[config.mk]
export PLATFORM = asap7
export DESIGN_NAME = uart_rx_port
export DESIGN_NICKNAME = d
export VERILOG_FILES = /design/src/rtl/uart_pkg.sv /design/src/rtl/sync_fifo.sv /design/src/rtl/uart_rx_port.sv
export SDC_FILE = /design/constraint.sdc
export NUM_CORES = 1
export LEC_CHECK = 0
export ABC_AREA = 1
export BUFFER_PORTS_ARGS = -buffer_cell BUFx2_ASAP7_75t_R
export CAP_MARGIN = 20
export CORE_MARGIN = 1
export CORE_UTILIZATION = 52
export CORNER = BC
export DETAILED_ROUTE_END_ITERATION = 7
export MAX_ROUTING_LAYER = M5
export PLACE_DENSITY = 0.72
export SYNTH_ARGS = -nofsm -noshare
export SYNTH_HDL_FRONTEND = slang
export SYNTH_HIERARCHICAL = 1
export SYNTH_MINIMUM_KEEP_SIZE = 0
export SYNTH_SLANG_ARGS = --single-unit
[constraint.sdc]
# times in ps, capacitances in fF
create_clock -name clk -period 330 [get_ports clk]
set_input_delay 66 -clock clk [delete_from_list [all_inputs] [get_ports clk]]
set_output_delay 66 -clock clk [all_outputs]
set_load 5 [all_outputs]
[src/rtl/uart_pkg.sv]
// Shared definitions for the UART receive port: FSM state encoding,
// STATUS register layout and register-select constants.
package uart_pkg;

    typedef enum logic [2:0] {
        IDLE,
        START,
        DATA,
        STOP,
        WAIT_HIGH
    } rxState_t;

    localparam int ST_NOT_EMPTY = 0;
    localparam int ST_FULL      = 1;
    localparam int ST_OVERRUN   = 2;
    localparam int ST_FRAME_ERR = 3;
    localparam int ST_COUNT_LSB = 4;
    localparam int ST_COUNT_W   = 7;

    localparam logic REG_DATA   = 1'b0;
    localparam logic REG_STATUS = 1'b1;

    function automatic logic [31:0] packStatus(
        input logic                  notEmpty,
        input logic                  full,
        input logic                  overrun,
        input logic                  frameErr,
        input logic [ST_COUNT_W-1:0] count
    );
        logic [31:0] w;
        w = '0;
        w[ST_NOT_EMPTY] = notEmpty;
        w[ST_FULL]      = full;
        w[ST_OVERRUN]   = overrun;
        w[ST_FRAME_ERR] = frameErr;
        w[ST_COUNT_LSB +: ST_COUNT_W] = count;
        return w;
    endfunction

endpackage

[src/rtl/sync_fifo.sv]
// Single-clock FIFO with combinational head output; a push while full is
// only accepted when a pop frees a slot in the same cycle.
module sync_fifo #(
    parameter int WIDTH = 8,
    parameter int DEPTH = 8
) (
    input  logic                       clk,
    input  logic                       reset,
    input  logic                       push,
    input  logic                       pop,
    input  logic [WIDTH-1:0]           din,
    output logic [WIDTH-1:0]           dout,
    output logic                       empty,
    output logic                       full,
    output logic [$clog2(DEPTH):0]     count
);
    localparam int AW = $clog2(DEPTH);
    localparam int CW = AW + 1;

    logic [WIDTH-1:0] mem [DEPTH];
    logic [AW-1:0]    wrPtr;
    logic [AW-1:0]    rdPtr;
    logic             doPush;
    logic             doPop;

    assign empty  = (count == '0);
    assign full   = (count == CW'(DEPTH));
    assign doPop  = pop && !empty;
    assign doPush = push && (!full || pop);
    assign dout   = mem[rdPtr];

    // NOTE: storage has no reset; the pointers and count alone define which entries are valid.
    always_ff @(posedge clk) begin
        if (doPush) begin
            mem[wrPtr] <= din;
        end
    end

    // Depth is a power of two, so the pointers wrap by natural overflow.
    always_ff @(posedge clk) begin
        if (reset) begin
            wrPtr <= '0;
            rdPtr <= '0;
            count <= '0;
        end else begin
            if (doPush) wrPtr <= wrPtr + AW'(1);
            if (doPop)  rdPtr <= rdPtr + AW'(1);
            case ({doPush, doPop})
                2'b10:   count <= count + CW'(1);
                2'b01:   count <= count - CW'(1);
                default: count <= count;
            endcase
        end
    end

endmodule

[src/rtl/uart_rx_port.sv]
// Memory-mapped 8N1 UART receiver: mid-bit sampling FSM feeding a FIFO,
// with DATA (pop) and STATUS (read-to-clear flags) registers on the IO bus.
module uart_rx_port
    import uart_pkg::*;
#(
    parameter int CLKS_PER_BIT = 868,
    parameter int FIFO_DEPTH   = 8
) (
    input  logic        clk,
    input  logic        reset,
    input  logic        RXD,
    input  logic        sel,
    input  logic        regSel,
    input  logic        memRstrb,
    output logic [31:0] memRData,
    output logic        rxStrobe,
    output logic [7:0]  rxByte
);
    localparam int CNT_W = $clog2(CLKS_PER_BIT);
    localparam int CW    = $clog2(FIFO_DEPTH) + 1;
    localparam logic [CNT_W-1:0] HALF_RELOAD = CNT_W'(CLKS_PER_BIT / 2 - 1);
    localparam logic [CNT_W-1:0] FULL_RELOAD = CNT_W'(CLKS_PER_BIT - 1);

    logic             rxMeta;
    logic             rxs;
    rxState_t         state,  stateNext;
    logic [CNT_W-1:0] cnt,    cntNext;
    logic [2:0]       bitIdx, bitNext;
    logic [7:0]       shift,  shiftNext;
    logic             byteDone;
    logic             frameErrSet;

    logic             overrun;
    logic             frameErr;
    logic             readData;
    logic             readStatus;
    logic             fifoPop;
    logic [7:0]       fifoDout;
    logic             fifoEmpty;
    logic             fifoFull;
    logic [CW-1:0]    fifoCount;

    // Synchronizer idles high so a reset never looks like a start bit.
    always_ff @(posedge clk) begin
        if (reset) begin
            rxMeta <= 1'b1;
            rxs    <= 1'b1;
        end else begin
            rxMeta <= RXD;
            rxs    <= rxMeta;
        end
    end

    // NOTE: state registers use non-blocking assignment so every flop samples pre-edge values.
    always_ff @(posedge clk) begin
        if (reset) begin
            state  <= IDLE;
            cnt    <= '0;
            bitIdx <= '0;
            shift  <= '0;
        end else begin
            state  <= stateNext;
            cnt    <= cntNext;
            bitIdx <= bitNext;
            shift  <= shiftNext;
        end
    end

    // NOTE: every output of this block gets a default first, so no path can infer a latch.
    always_comb begin
        stateNext   = state;
        cntNext     = cnt;
        bitNext     = bitIdx;
        shiftNext   = shift;
        byteDone    = 1'b0;
        frameErrSet = 1'b0;
        case (state)
            IDLE: begin
                if (!rxs) begin
                    stateNext = START;
                    cntNext   = HALF_RELOAD;
                end
            end
            START: begin
                if (cnt != '0) begin
                    cntNext = cnt - CNT_W'(1);
                end else if (!rxs) begin
                    stateNext = DATA;
                    cntNext   = FULL_RELOAD;
                    bitNext   = 3'd0;
                end else begin
                    stateNext = IDLE;
                end
            end
            DATA: begin
                if (cnt != '0) begin
                    cntNext = cnt - CNT_W'(1);
                end else begin
                    shiftNext[bitIdx] = rxs;
                    cntNext           = FULL_RELOAD;
                    if (bitIdx == 3'd7) stateNext = STOP;
                    else                bitNext   = bitIdx + 3'd1;
                end
            end
            STOP: begin
                if (cnt != '0) begin
                    cntNext = cnt - CNT_W'(1);
                end else if (rxs) begin
                    byteDone  = 1'b1;
                    stateNext = IDLE;
                end else begin
                    frameErrSet = 1'b1;
                    stateNext   = WAIT_HIGH;
                end
            end
            WAIT_HIGH: begin
                if (rxs) stateNext = IDLE;
            end
            default: stateNext = IDLE;
        endcase
    end

    assign readData   = sel && memRstrb && (regSel == REG_DATA);
    assign readStatus = sel && memRstrb && (regSel == REG_STATUS);
    assign fifoPop    = readData && !fifoEmpty;

    sync_fifo #(
        .WIDTH(8),
        .DEPTH(FIFO_DEPTH)
    ) u_fifo (
        .clk   (clk),
        .reset (reset),
        .push  (byteDone),
        .pop   (fifoPop),
        .din   (shift),
        .dout  (fifoDout),
        .empty (fifoEmpty),
        .full  (fifoFull),
        .count (fifoCount)
    );

    // A flag set in the same cycle as a STATUS read survives the clear.
    always_ff @(posedge clk) begin
        if (reset) begin
            memRData <= '0;
            rxStrobe <= 1'b0;
            rxByte   <= '0;
            overrun  <= 1'b0;
            frameErr <= 1'b0;
        end else begin
            rxStrobe <= byteDone;
            if (byteDone) rxByte <= shift;
            overrun  <= (byteDone && fifoFull && !fifoPop) || (overrun && !readStatus);
            frameErr <= frameErrSet || (frameErr && !readStatus);
            if (readData) begin
                memRData <= fifoEmpty ? 32'd0 : {24'd0, fifoDout};
            end else if (readStatus) begin
                memRData <= packStatus(!fifoEmpty, fifoFull, overrun, frameErr,
                                       ST_COUNT_W'(fifoCount));
            end
        end
    end

endmodule

After elaboration in Yosys (flattened, before gate mapping):

Memories as Yosys holds them, arrays and structs flattened. A register that Yosys moved wholly into a read port is not among the register bits.
Index checks and enable logic that the tools add are counted.

* register bits after elaboration: 79
* RAM bits: 64
* output and inout port bits: 41
* logic and storage cells: 109
* memories: 1

* $add $sub $neg: 6
* $lt $le $gt $ge: 2
* equal/unequal tests: 18
* muxes and demuxes: 37
* bitwise operators: 2
* reduce and logical (&&, ||, !) cells: 29

Memory list
* u_fifo.mem: words 8, bits a word 8, read ports 1, clocked after memory_dff 1, write ports 1, line sync_fifo.sv:20 `logic [WIDTH-1:0] mem [DEPTH];`

Operators with widths (count)
* two-way mux 32 bit: 2
* two-way mux 10 bit: 5
* case mux 10 bit (4 select lines): 1
* two-way mux 3 bit: 13
* inequality test 2 bit (second input constant): 9
* case mux 3 bit (5 select lines): 1
* logical AND 1 bit: 11
* nonzero test 10 bit: 1
* subtractor 10 x 1 -> 10 bit (second input constant): 1
* adder 3 x 1 -> 3 bit (second input constant): 3
* two-way mux 1 bit: 9
* bitwise mux 8 bit: 1
* two-way mux 8 bit: 1
* case mux 4 bit (2 select lines): 1
* equality test 3 x 2 -> 1 bit (second input constant): 2
* equality test 3 bit (second input constant): 2
* case mux 3 bit (2 select lines): 1
* AND reduction 6 bit: 1
* nonzero test 2 bit: 3
* AND reduction 5 bit: 1
* adder 4 x 1 -> 4 bit (second input constant): 1
* equality test 4 bit (second input constant): 1
* logical NOT 1 bit: 4
* logical NOT 4 bit: 1
* 15 further kinds: 18

Longest topological paths before layout:

Gate-level depths: netlist of the first run.

* word-level depth: 7
* depth in mapped cells: 15
* mapped depth without buffers: 15

By module:

The synthesis of the first run kept the hierarchy.

Modules (own cells, without submodules)
* sync_fifo: times used 1, cells an instance 408, area an instance 52.619 um2, seq. area each 22.453 um2
* uart_rx_port: times used 1, cells an instance 322, area an instance 38.302 um2, seq. area each 13.122 um2

Worst setup path before layout of the first run:

OpenSTA, ideal clock, no wires.

* path kind: register -> register
* start: reg cnt[3]
* end: mem u_fifo.mem[6][7]
* data arrival time: 285.1 ps
* required time: 316.7 ps
* slack: 31.6 ps
* stages on the path, launching flop included: 13
* buffers on the path: 1
* period minus slack after synthesis: 298.4 ps
* cells stage by stage: DFFHQNx1 > NAND2x1 > NOR2x1 > NAND2x2 > NOR2x2 > NAND2x2 > INVx3 > INVx1 > AOI21x1 > AND2x2 > BUFx2 > AO21x1 > OAI21x1

* word-level cells in the longest chain between the ends: 6

Ends and longest elaborated chain
* start, declared: line uart_rx_port.sv:27 `logic [CNT_W-1:0] cnt, cntNext;`
* start signal, assigned: line uart_rx_port.sv:63 `cnt <= cntNext;`
* nonzero test 10 bit: line uart_rx_port.sv:106 `if (cnt != '0) begin`
* two-way mux 1 bit: line uart_rx_port.sv:106
* two-way mux 1 bit: line uart_rx_port.sv:77 `case (state)`
* via byteDone: line uart_rx_port.sv:30 `logic byteDone;`
* logical AND 1 bit: line sync_fifo.sv:29 `assign doPush = push && (!full || pop);`
* two-way mux 1 bit: line sync_fifo.sv:34 `if (doPush) begin`
* two-way mux 1 bit (not written as such): line sync_fifo.sv:35 `mem[wrPtr] <= din;`
* end, declared: line sync_fifo.sv:20

The timed path passes the listed nets, and every way through them passes these cells.

Final worst setup path of the first run:

* start: reg cnt[3]
* end: mem u_fifo.mem[5][1]

Same word-level chain as after synthesis.

==> results of run 1 <==
==> placed cells by master (no fill, tap or decap), drive strengths merged <==
master	n
XNOR2	2
AOI22	1
AOI21	32
OR2	5
XOR2	6
NOR2	35
INV	95
OA21	30
OAI21	72
AND2	24
TIELO	24
AND4	2
AO21	150
BUF	57
AND3	9
NAND3	12
DFFHQN	122
OA211	2
AO22	8
NAND2	69
OR4	1
FA	1
NOR3	2
==> layer usage <==
layer	up-vias	part of all wire	GRT usage	routed length, um
M1	2402	-	-	-
M2	3258	0.40	0.212	672
M3	284	0.51	0.189	854
M4	44	0.076	0.0275	129
M5	0	0.020	0.0216	33
M6	0	0	-	0
M7	-	0	-	0
==> path summary, 6_finish.rpt <==
| check | start | slack [ps] | cells after the start | to |
|---|---|---|---|---|
| worst max-delay path | cnt[3] | 26 | 12 | u_fifo/mem[5][1] |
| worst min-delay path | RXD | 19 | 2 | rxMeta |
| worst max register to register | cnt[3] | 26 | 12 | u_fifo/mem[5][1] |
| worst min register to register | rxMeta | 31 | 1 | rxs |
==> metrics by stage <==
| step | hold WS (ps) | total power, mW | area [um2] | cells |
|---|---|---|---|---|
| 2_1_floorplan | 30.4 | 1.21 | 91.9 | 753 |
| 3_3_place_gp | 30.7 | 1.26 | 92.8 | 825 |
| 3_5_place_dp | 31.0 | 1.26 | 92.8 | 825 |
| 4_1_cts | 17.0 | 2.01 | 99.1 | 857 |
| 5_1_grt | 15.0 | 2.05 | 99.1 | 857 |
| 6_report | 18.9 | 2.00 | 99.1 | 857 |
==> cells in the mapped netlist, drive strengths merged, types with 5 or more instances <==
master  instances
AND2           24
AND3            9
AO21          150
AO22            8
AOI21          32
BUF            54
DFFHQN        122
INV            90
NAND2          69
NAND3          12
NOR2           35
OA21           30
OAI21          72
OR2             5
XOR2            6
==> flip-flops by register name, indices dropped and copies added, names as in the netlist, 4 cells and up, named ones only <==
name,count
u_fifo/mem,64
cnt,10
memRData,8
rxByte,8
shift,8
u_fifo/count,4
==> kinds of logic (layout without fill, tap and decap cells) <==
| group | Yosys count | in the layout | synth area share |
|---|---|---|---|
| AOI/OAI and AO/OA | 295 | 295 | 0.327 |
| and+or+nand+nor | 159 | 159 | 0.174 |
| buffers and inverters | 144 | 152 | 0.0909 |
| DFF | 122 | 122 | 0.391 |
| xor gates and xnor gates | 8 | 8 | 0.0141 |
| adders and majority gates | 1 | 1 | 0.00225 |
| other | 1 | 24 | 0.000481 |
==> where the power goes <==
group	leakage, nW	switching [mW]	internal (mW)
registers	17.8	0.0398	0.643
logic	42.2	0.335	0.228
clock network	5.99	0.244	0.514
total	66.1	0.619	1.39
==> cell type report <==
type,instances,share of cell area
tie cells,24,0.0106
clock buffers,27,0.0597
inverters,90,0.0407
repair buffers,30,0.0232
flip-flops and latches,122,0.359
clock inverters,5,0.00397
well taps,96,0.0282
multi-input cells,463,0.475
==> flow_summary.yaml, run 1 <==
drt:
  first_pass_iters: 4
  routed_wl_mm: 1.69
  wire_per_inst_um: 1.97
  drt-initial-drc-count: 113
  via_per_inst: 6.99
  drc_errors: 0
  num_vias: 5988
  ant_nets: 0
clock_network:
  numClockSinks: 122
  clk_transition_reported_paths_ps: 11
  htree_levels: 4
  cts_buffers: 17
  cts-root-buf: "BUFx4"
  clk_latency_ps: 61
  postCtsHoldBufs: 0
  cts_tree: "built"
  ctsResizeCount: 0
  cts_setup_buffers: 0
  clockBufferDepth: 2
sta:
  setup-violations-final: 0
  finalWorstSetupSlack_ps: 25.8
  rsz0062_at_grt: "no"
  finalCritPeriodShare: 0.922
  fin_worst_skew_ps: 3.94
  setup_tns_ps: 0
  worst_pin_slew_ps: 130
  fmax_ghz: 3.29
  slew_headroom: 0.595
  drv_slew: 0
  hold_violations: 0
  period_needed_ps: 304
global_routing:
  grt_pass1_wl_mm: 2.74
  grtUsageTotal: 0.121
  grt-ovfl-total: 0
  grt_max_degree: 33
  grt_pass1_vias: 5677
final_layout:
  final_core_util: 0.580
  regArea_um2: 35.6
  diodes: 0
  nNetsFinal: 755
  fill_cells: 867
  multi_input_area_um2: 47.0
  area_delta_synth_final_pct: 9.01
  layout-drive-gt1-share: 0.197
critical_path:
  critPathMaxFanout: 28
  cp-end-kind: "register"
  slowest_delay_ps: 51
  cp_slowest_cell: "DFFHQNx1"
  crit_path_frequent_cell: "NAND2x2"
  cp_cell_sequence: "NAND2x1, NOR2x1, NAND2x2, NOR2x2, NAND2x2, INVx3, INVx1, AOI21x1, NAND2x2, INVx3, NAND2x1, OAI21x1"
  path_delay_family: "simple AND/OR/NAND/NOR gates"
  cp.required_ps: 385
  worstPathArrival_ps: 360
  critPathLaunchType: "register"
  critical_path_class: "register to register"
  path_buf_inv: 3
die:
  die_h_um: 15.2
  io_pins: 47
  coreArea_um2: 171
  num_rows: 48
  fp.dieW_um: 15.2
  start_util: 0.532
  dieArea_um2: 232
min_path:
  min_path_type: "primary input to register"
synth:
  synth_top_area_share: 0.391
  ys_top_cells_by_area: "DFFHQNx1 39%, AO21x1 14%, OAI21x1 9.2%, NAND2x1 5.7%, INVx1 4.1%"
  netlist_area_um2: 90.9
  syn_inst: 730
  async_reset_ff_frac: 0
  ys_seq_area_frac: 0.391
  ys_warn_count: 33
  synth_ff_type: "DFFHQNx1"
  syn_area_per_cell_um2: 0.125
  synth_largest_area_cell: "DFFHQNx1"
  yosysUniqueCellTypes: 31
  ys_ff_latch: 122
placement:
  dp_slack_ps: 27.0
  dpl.hpwl_mm: 1.23
  place_congestion: 0.593
  port-buffer-count: 22
power_and_ir_drop:
  vdd_ir_drop_max_mv: 5.58
  power-per-cell-area_nw_per_um2: 20200
  power_leakage_nw: 66.1
flow_run:
  cap_violations: 0
run_status:
  outcome: "finished clean"
Note: power is estimated with default switching activity, not from simulation.
==> inputs of run 2 (changes only) <==
- CTS_CLUSTER_SIZE: default -> 8
- SETUP_SLACK_MARGIN: default -> 40.0
- SYNTH_HIERARCHICAL: 1 -> default
- SYNTH_MINIMUM_KEEP_SIZE: 0 -> default
==> run 2 against run 1 <==
Worst hold slack worse by 0.10 ps. Cell count is 11% higher. Combinational power is 27% lower. Critical path depth is 3 lower. First-iteration DRC count is 35% higher. Die area is 6.2% higher. Core utilization is 0.94 points lower. Sequential share of layout area is 2.1 points lower. Clock skew is 5.8 ps higher. Wire length is 14% higher. Largest cell class unchanged. Highest routed layer unchanged.
==> flow_summary.yaml, run 2 <==
run_status:
  outcome: "finished clean"
placement:
  dpl.hpwl_mm: 1.41
  place_congestion: 0.630
  placed_cell_area_um2: 98.8
  dp_cells: 914
  port-buffer-count: 22
sta:
  timing.hold.ws_ps: 18.8
  rsz0062_at_grt: "no"
  worst_pin_slew_ps: 149
  setup_tns_ps: 0
  hold_violations: 0
  setup-violations-final: 0
  drv_slew: 0
  finalCritPeriodShare: 0.835
  fin_worst_skew_ps: 9.70
  slew_headroom: 0.534
  period_needed_ps: 276
  fmax_ghz: 3.63
clock_network:
  cts_tree: "built"
  clockBufferDepth: 2
  htree_levels: 4
  numClockSinks: 122
  clk_transition_reported_paths_ps: 12
  clk_latency_ps: 67
  cts-root-buf: "BUFx4"
  cts_buffers: 17
power_and_ir_drop:
  p_switching_mw: 0.526
  power_frac_seq: 0.355
  power-per-cell-area_nw_per_um2: 16900
  p_int_mw: 1.25
  vdd_ir_drop_max_mv: 4.31
  power_frac_clock: 0.414
  power_leakage_nw: 69.1
  pwr-share-comb: 0.230
  swShare: 0.296
die:
  io_pins: 47
  coreArea_um2: 184
  die_h_um: 15.7
  dieArea_um2: 246
  start_util: 0.528
  num_rows: 50
  fp.dieW_um: 15.7
critical_path:
  r2r_end: "u_fifo.mem[7][6]"
  crit_end: "u_fifo.mem[7][6]"
  critical_path_class: "register to register"
  worstPathArrival_ps: 326
  critPathLaunchType: "register"
  critPathMaxFanout: 12
  worst_r2r_path_depth: 9
  cp.required_ps: 381
  cp-end-kind: "register"
  reg2reg_slack_ps: 54
  r2r-start: "cnt[0]"
  crit_path_start: "cnt[0]"
synth:
  netlist_area_um2: 97.5
  synthSimpleGateAreaFrac: 0.269
  synth_most_common_cell: "DFFHQNx1"
  yosysUniqueCellTypes: 34
  synth_top_area_share: 0.365
  ys_warn_count: 1
  synthTopCellsByCount: "122 x DFFHQNx1, 117 x NOR2x1, 107 x AO21x1, 104 x INVx1, 77 x NAND2x1"
  syn_area_per_cell_um2: 0.119
  synth_compound_area_frac: 0.252
  synth_ff_type: "DFFHQNx1"
  async_reset_ff_frac: 0
  syn_inst: 822
  ys_top_cells_by_area: "DFFHQNx1 36%, NOR2x1 11%, AO21x1 9.6%, AOI21x1 8.1%, NAND2x1 6.9%"
  synth_comb_area_leader: "simple AND/OR/NAND/NOR gates"
  ys_ff_latch: 122
  synth_largest_area_cell: "DFFHQNx1"
  synth_xor_area_frac: 0.00823
  synth_fa_ha_area_frac: 0.00209
  ys_seq_area_frac: 0.365
drt:
  first_pass_iters: 4
  num_vias: 6689
  drt-initial-drc-count: 152
  drc_errors: 0
  wire_per_inst_um: 2.02
  routed_wl_mm: 1.92
  ant_nets: 0
  via_per_inst: 7.05
final_layout:
  area_delta_synth_final_pct: 8.05
  reg_top3: "u_fifo.mem: 64 flops, cnt: 10 flops"
  final_cells: 949
  layout-drive-gt1-share: 0.179
  diodes: 0
  final_cell_mix: "122 x DFFHQNx1, 117 x NOR2x1, 107 x AO21x1"
  largest_reg_flops: 64
  top_register: "u_fifo.mem"
  nNetsFinal: 844
  final_common_cell: "DFFHQNx1"
  multi_input_area_um2: 51.8
  regArea_um2: 35.6
  design_area_um2: 105
  final_core_util: 0.571
  fill_cells: 928
min_path:
  min_path_type: "primary input to register"
global_routing:
  grt_pass1_wl_mm: 3.06
  grt_max_degree: 35
  grt-ovfl-total: 0
  grt_pass1_vias: 6214
  grtUsageTotal: 0.127
flow_run:
  cap_violations: 0
run 2: changes by cell type after synthesis, sizes merged, moves of 15 or more:
| cell | previous run | this run |
|---|---|---|
| NOR2 | 35 | 122 |
| AO21 | 150 | 107 |
| AOI21 | 32 | 68 |
| OR4 | 1 | 26 |
| INV | 90 | 105 |
| OA21 | 30 | 45 |
| OAI21 | 72 | 16 |
run 2: area by class of cell:
| cell class | count | area share |
|---|---|---|
| clock buffer | 25 | 0.0533 |
| clock inverter | 6 | 0.00443 |
| inverter | 105 | 0.0437 |
| multi-input combinational | 527 | 0.492 |
| sequential | 122 | 0.338 |
| tap | 100 | 0.0277 |
| tie | 24 | 0.00997 |
| timing repair buffer | 40 | 0.0313 |
run 2: how the worst min path moves through the flow:
stage	from	end	slack, ps	cells past startpoint
after global placement	rxMeta	rxs	33	1
after floorplan	rxMeta	rxs	30	1
after global routing	RXD	rxMeta	15	2
after CTS	RXD	rxMeta	17	2
final	RXD	rxMeta	19	2
after detailed placement	rxMeta	rxs	31	1
run 2: through the flow:
stage,power [mW],setup slack [ps]
5_1_grt,1.82,44.4
3_5_place_dp,1.06,45.4
2_1_floorplan,1.03,92.8
6_report,1.78,54.5
3_3_place_gp,1.05,49.8
4_1_cts,1.78,45.4
run 2: cell families (layout without fill, tap and decap cells):
family	count (synthesis)	after routing
buffers and inverters	172	176
XOR/XNOR	5	5
AO/OA/AOI/OAI	242	242
other	1	24
adder cells (fa/ha/maj)	1	1
flip-flops	122	122
AND/OR/NAND/NOR	279	279
run 2: worst max-delay path: stages, from the launching register on:
cell and delay, ps:
DFFHQNx1 51, NAND2x2 22, NOR2x2 19, NAND3x2 24
NOR2x2 29, NAND2x2 24, NOR2x2 26, BUFx3 30
AO21x1 21, NAND2x1 10
run 2: per-layer routing:
metal,vias up,wire length [um],GRT usage
M3,357,970,0.199
M5,0,38,0.0238
M1,2651,-,-
M4,48,172,0.0247
M2,3633,739,0.223
M6,0,0,-
M7,-,0,-
run 2: power groups by stage:
stage               Clock [mW]  Combinational, mW  Sequential (mW)
floorplan                    0              0.383            0.647
global placement             0              0.403            0.649
detailed placement           0              0.408            0.650
CTS                      0.739              0.410            0.633
global route             0.759              0.428            0.634
finish                   0.736              0.409            0.632
run 2: timing repair:
item | in CTS | in global routing
hold buffers | 0 | 0
setup buffers | 0 | 4
resized for setup | 0 | 1
endpoints found under the setup margin | 0 | 24
==> inputs of run 3 (changes only) <==
- PLACE_DENSITY: 0.72 -> 0.75
- clock period: 330 -> 230 ps (I/O delays scaled with it)
==> run 3 against run 2 <==
Clock power up 43%. Global-route usage barely moved. Largest cell class unchanged. Wire length grew 1.5%. Highest routed layer unchanged. Critical endpoint is now u_fifo.mem[1][1].
==> flow_summary.yaml, run 3 (synthesized netlist as in run 2, its figures left out) <==
run_status:
  outcome: "finished clean"
die:
  num_rows: 50
  dieArea_um2: 246
  fp.dieW_um: 15.7
  die_h_um: 15.7
  start_util: 0.528
  coreArea_um2: 184
  io_pins: 47
critical_path:
  slowest_delay_ps: 42
  cp_slowest_cell: "DFFHQNx1"
  crit_path_frequent_cell: "NOR2x2"
  critPathLaunchType: "register"
  r2r-start: "cnt[3]"
  cp_cell_sequence: "NAND2x1, NOR2x2, NAND3x2, NOR2x2, NAND2x2, NOR2x2, NAND2x1, BUFx6f, NOR2x1, NOR2x1"
  cp-end-kind: "register"
  crit_path_start: "cnt[3]"
  cp.required_ps: 281
  worstPathArrival_ps: 268
  critPathMaxFanout: 8
  critical_path_class: "register to register"
drt:
  ant_nets: 0
  drt-initial-drc-count: 156
  wl_m3_um: 943
  num_vias: 6892
  wl_m4_um: 199
  via_per_inst: 6.84
  highest_layer: "M5"
  drc_errors: 0
  routed_wl_mm: 1.95
  first_pass_iters: 4
  m2_length_um: 775
  wire_per_inst_um: 1.94
sta:
  drv_slew: 0
  fmax_ghz: 4.61
  setup-violations-final: 0
  period_needed_ps: 217
  finalCritPeriodShare: 0.942
  hold_violations: 0
  fin_worst_skew_ps: 5.70
  worst_pin_slew_ps: 91.9
  setup_tns_ps: 0
  rsz0062_at_grt: "yes"
  slew_headroom: 0.713
clock_network:
  cts_buffers: 17
  cts_tree: "built"
  clk_latency_ps: 63
  clk_transition_reported_paths_ps: 12
  cts-root-buf: "BUFx4"
  numClockSinks: 122
  htree_levels: 4
  clockBufferDepth: 2
global_routing:
  grt-ovfl-total: 0
  grt_pass1_vias: 6243
  grt_max_degree: 35
  grtUsageTotal: 0.127
  grt_pass1_wl_mm: 3.06
flow_run:
  cap_violations: 0
final_layout:
  area_delta_synth_final_pct: 15.9
  final_core_util: 0.612
  nNetsFinal: 901
  layout-drive-gt1-share: 0.259
  final_cell_mix: "121 x DFFHQNx1, 110 x NOR2x1, 107 x AO21x1"
  reg_top3: "u_fifo.mem: 64 flops, cnt: 10 flops"
  design_area_um2: 113
  fill_cells: 956
  diodes: 0
  top_register: "u_fifo.mem"
  final_common_cell: "DFFHQNx1"
  largest_reg_flops: 64
power_and_ir_drop:
  power_leakage_nw: 79.7
  vdd_ir_drop_max_mv: 9.33
  power-per-cell-area_nw_per_um2: 25200
min_path:
  holdCritStartpoint: "RXD"
  min_path_type: "primary input to register"
placement:
  port-buffer-count: 22
  dpl.hpwl_mm: 1.31
  placed_cell_area_um2: 102
  place_congestion: 0.619
[run 3: cell count changes in the layout (fill, tap and decap cells not counted), moves of 3 or more]
cell	before	now
INVx1	104	98
NOR2x2	5	13
BUFx2	22	25
BUFx6f	2	20
NOR2x1	117	110
AND3x1	20	16
NAND2x1	76	70
BUFx3	16	49
AND3x4	0	3
INVx2	1	6
NAND2x2	7	13
[run 3: area by class of cell]
class | count | area, um2 | area share
Sequential cell | 122 | 35.6 | 0.315
Clock buffer | 27 | 5.64 | 0.0500
Tie cell | 24 | 1.05 | 0.00929
Clock inverter | 5 | 0.423 | 0.00374
Tap cell | 100 | 2.92 | 0.0258
Timing Repair Buffer | 96 | 9.55 | 0.0845
Inverter | 105 | 4.71 | 0.0417
Multi-Input combinational cell | 528 | 53.1 | 0.470
[run 3: path summary, 6_finish.rpt]
kind                                          to  slack [ps]  depth (start not counted)
worst min-delay path                      rxMeta           9                          3
worst max-delay path            u_fifo.mem[1][1]          13                         10
worst min register to register               rxs          31                          1
worst max register to register  u_fifo.mem[1][1]          13                         10
[run 3: timing repair]
item / in CTS / in global routing
hold endpoints to repair: 1 / 0
pin swaps: 16 / 15
hold buffers: 1 / 0
resized for setup: 32 / 25
setup buffers: 16 / 10
gates cloned: 4 / 3
setup endpoints to repair: 108 / 113
[run 3: critical path: cells and delay by family (launching register included)]
family | cells | cell delay (ps)
buffers and inverters | 1 | 20
flip-flops | 1 | 42
AND/OR/NAND/NOR | 9 | 139
[run 3: layer usage]
metal / vias up / track usage
M3: 379 / 0.197
M1: 2767 / -
M5: 0 / 0.0210
M2: 3709 / 0.228
M4: 37 / 0.0281
M7: - / -
M6: 0 / -
[run 3: stage by stage]
| stage | setup slack, ps | total power, mW | hold WS, ps | std cells |
|---|---|---|---|---|
| 2_1_floorplan | 1.01 | 1.53 | 30.4 | 845 |
| 3_3_place_gp | 1.81 | 1.60 | 30.6 | 941 |
| 3_5_place_dp | -0.911 | 1.60 | 31.1 | 941 |
| 4_1_cts | 15.3 | 2.82 | 7.22 | 994 |
| 5_1_grt | 3.21 | 2.91 | 5.22 | 1007 |
| 6_report | 13.3 | 2.85 | 8.60 | 1007 |
[run 3: power breakdown]
group,switching [mW],internal [mW],total [mW],leakage (nW)
combinational,0.472,0.424,0.897,55.1
clock,0.356,0.696,1.05,5.69
sequential,0.0250,0.873,0.898,18.9
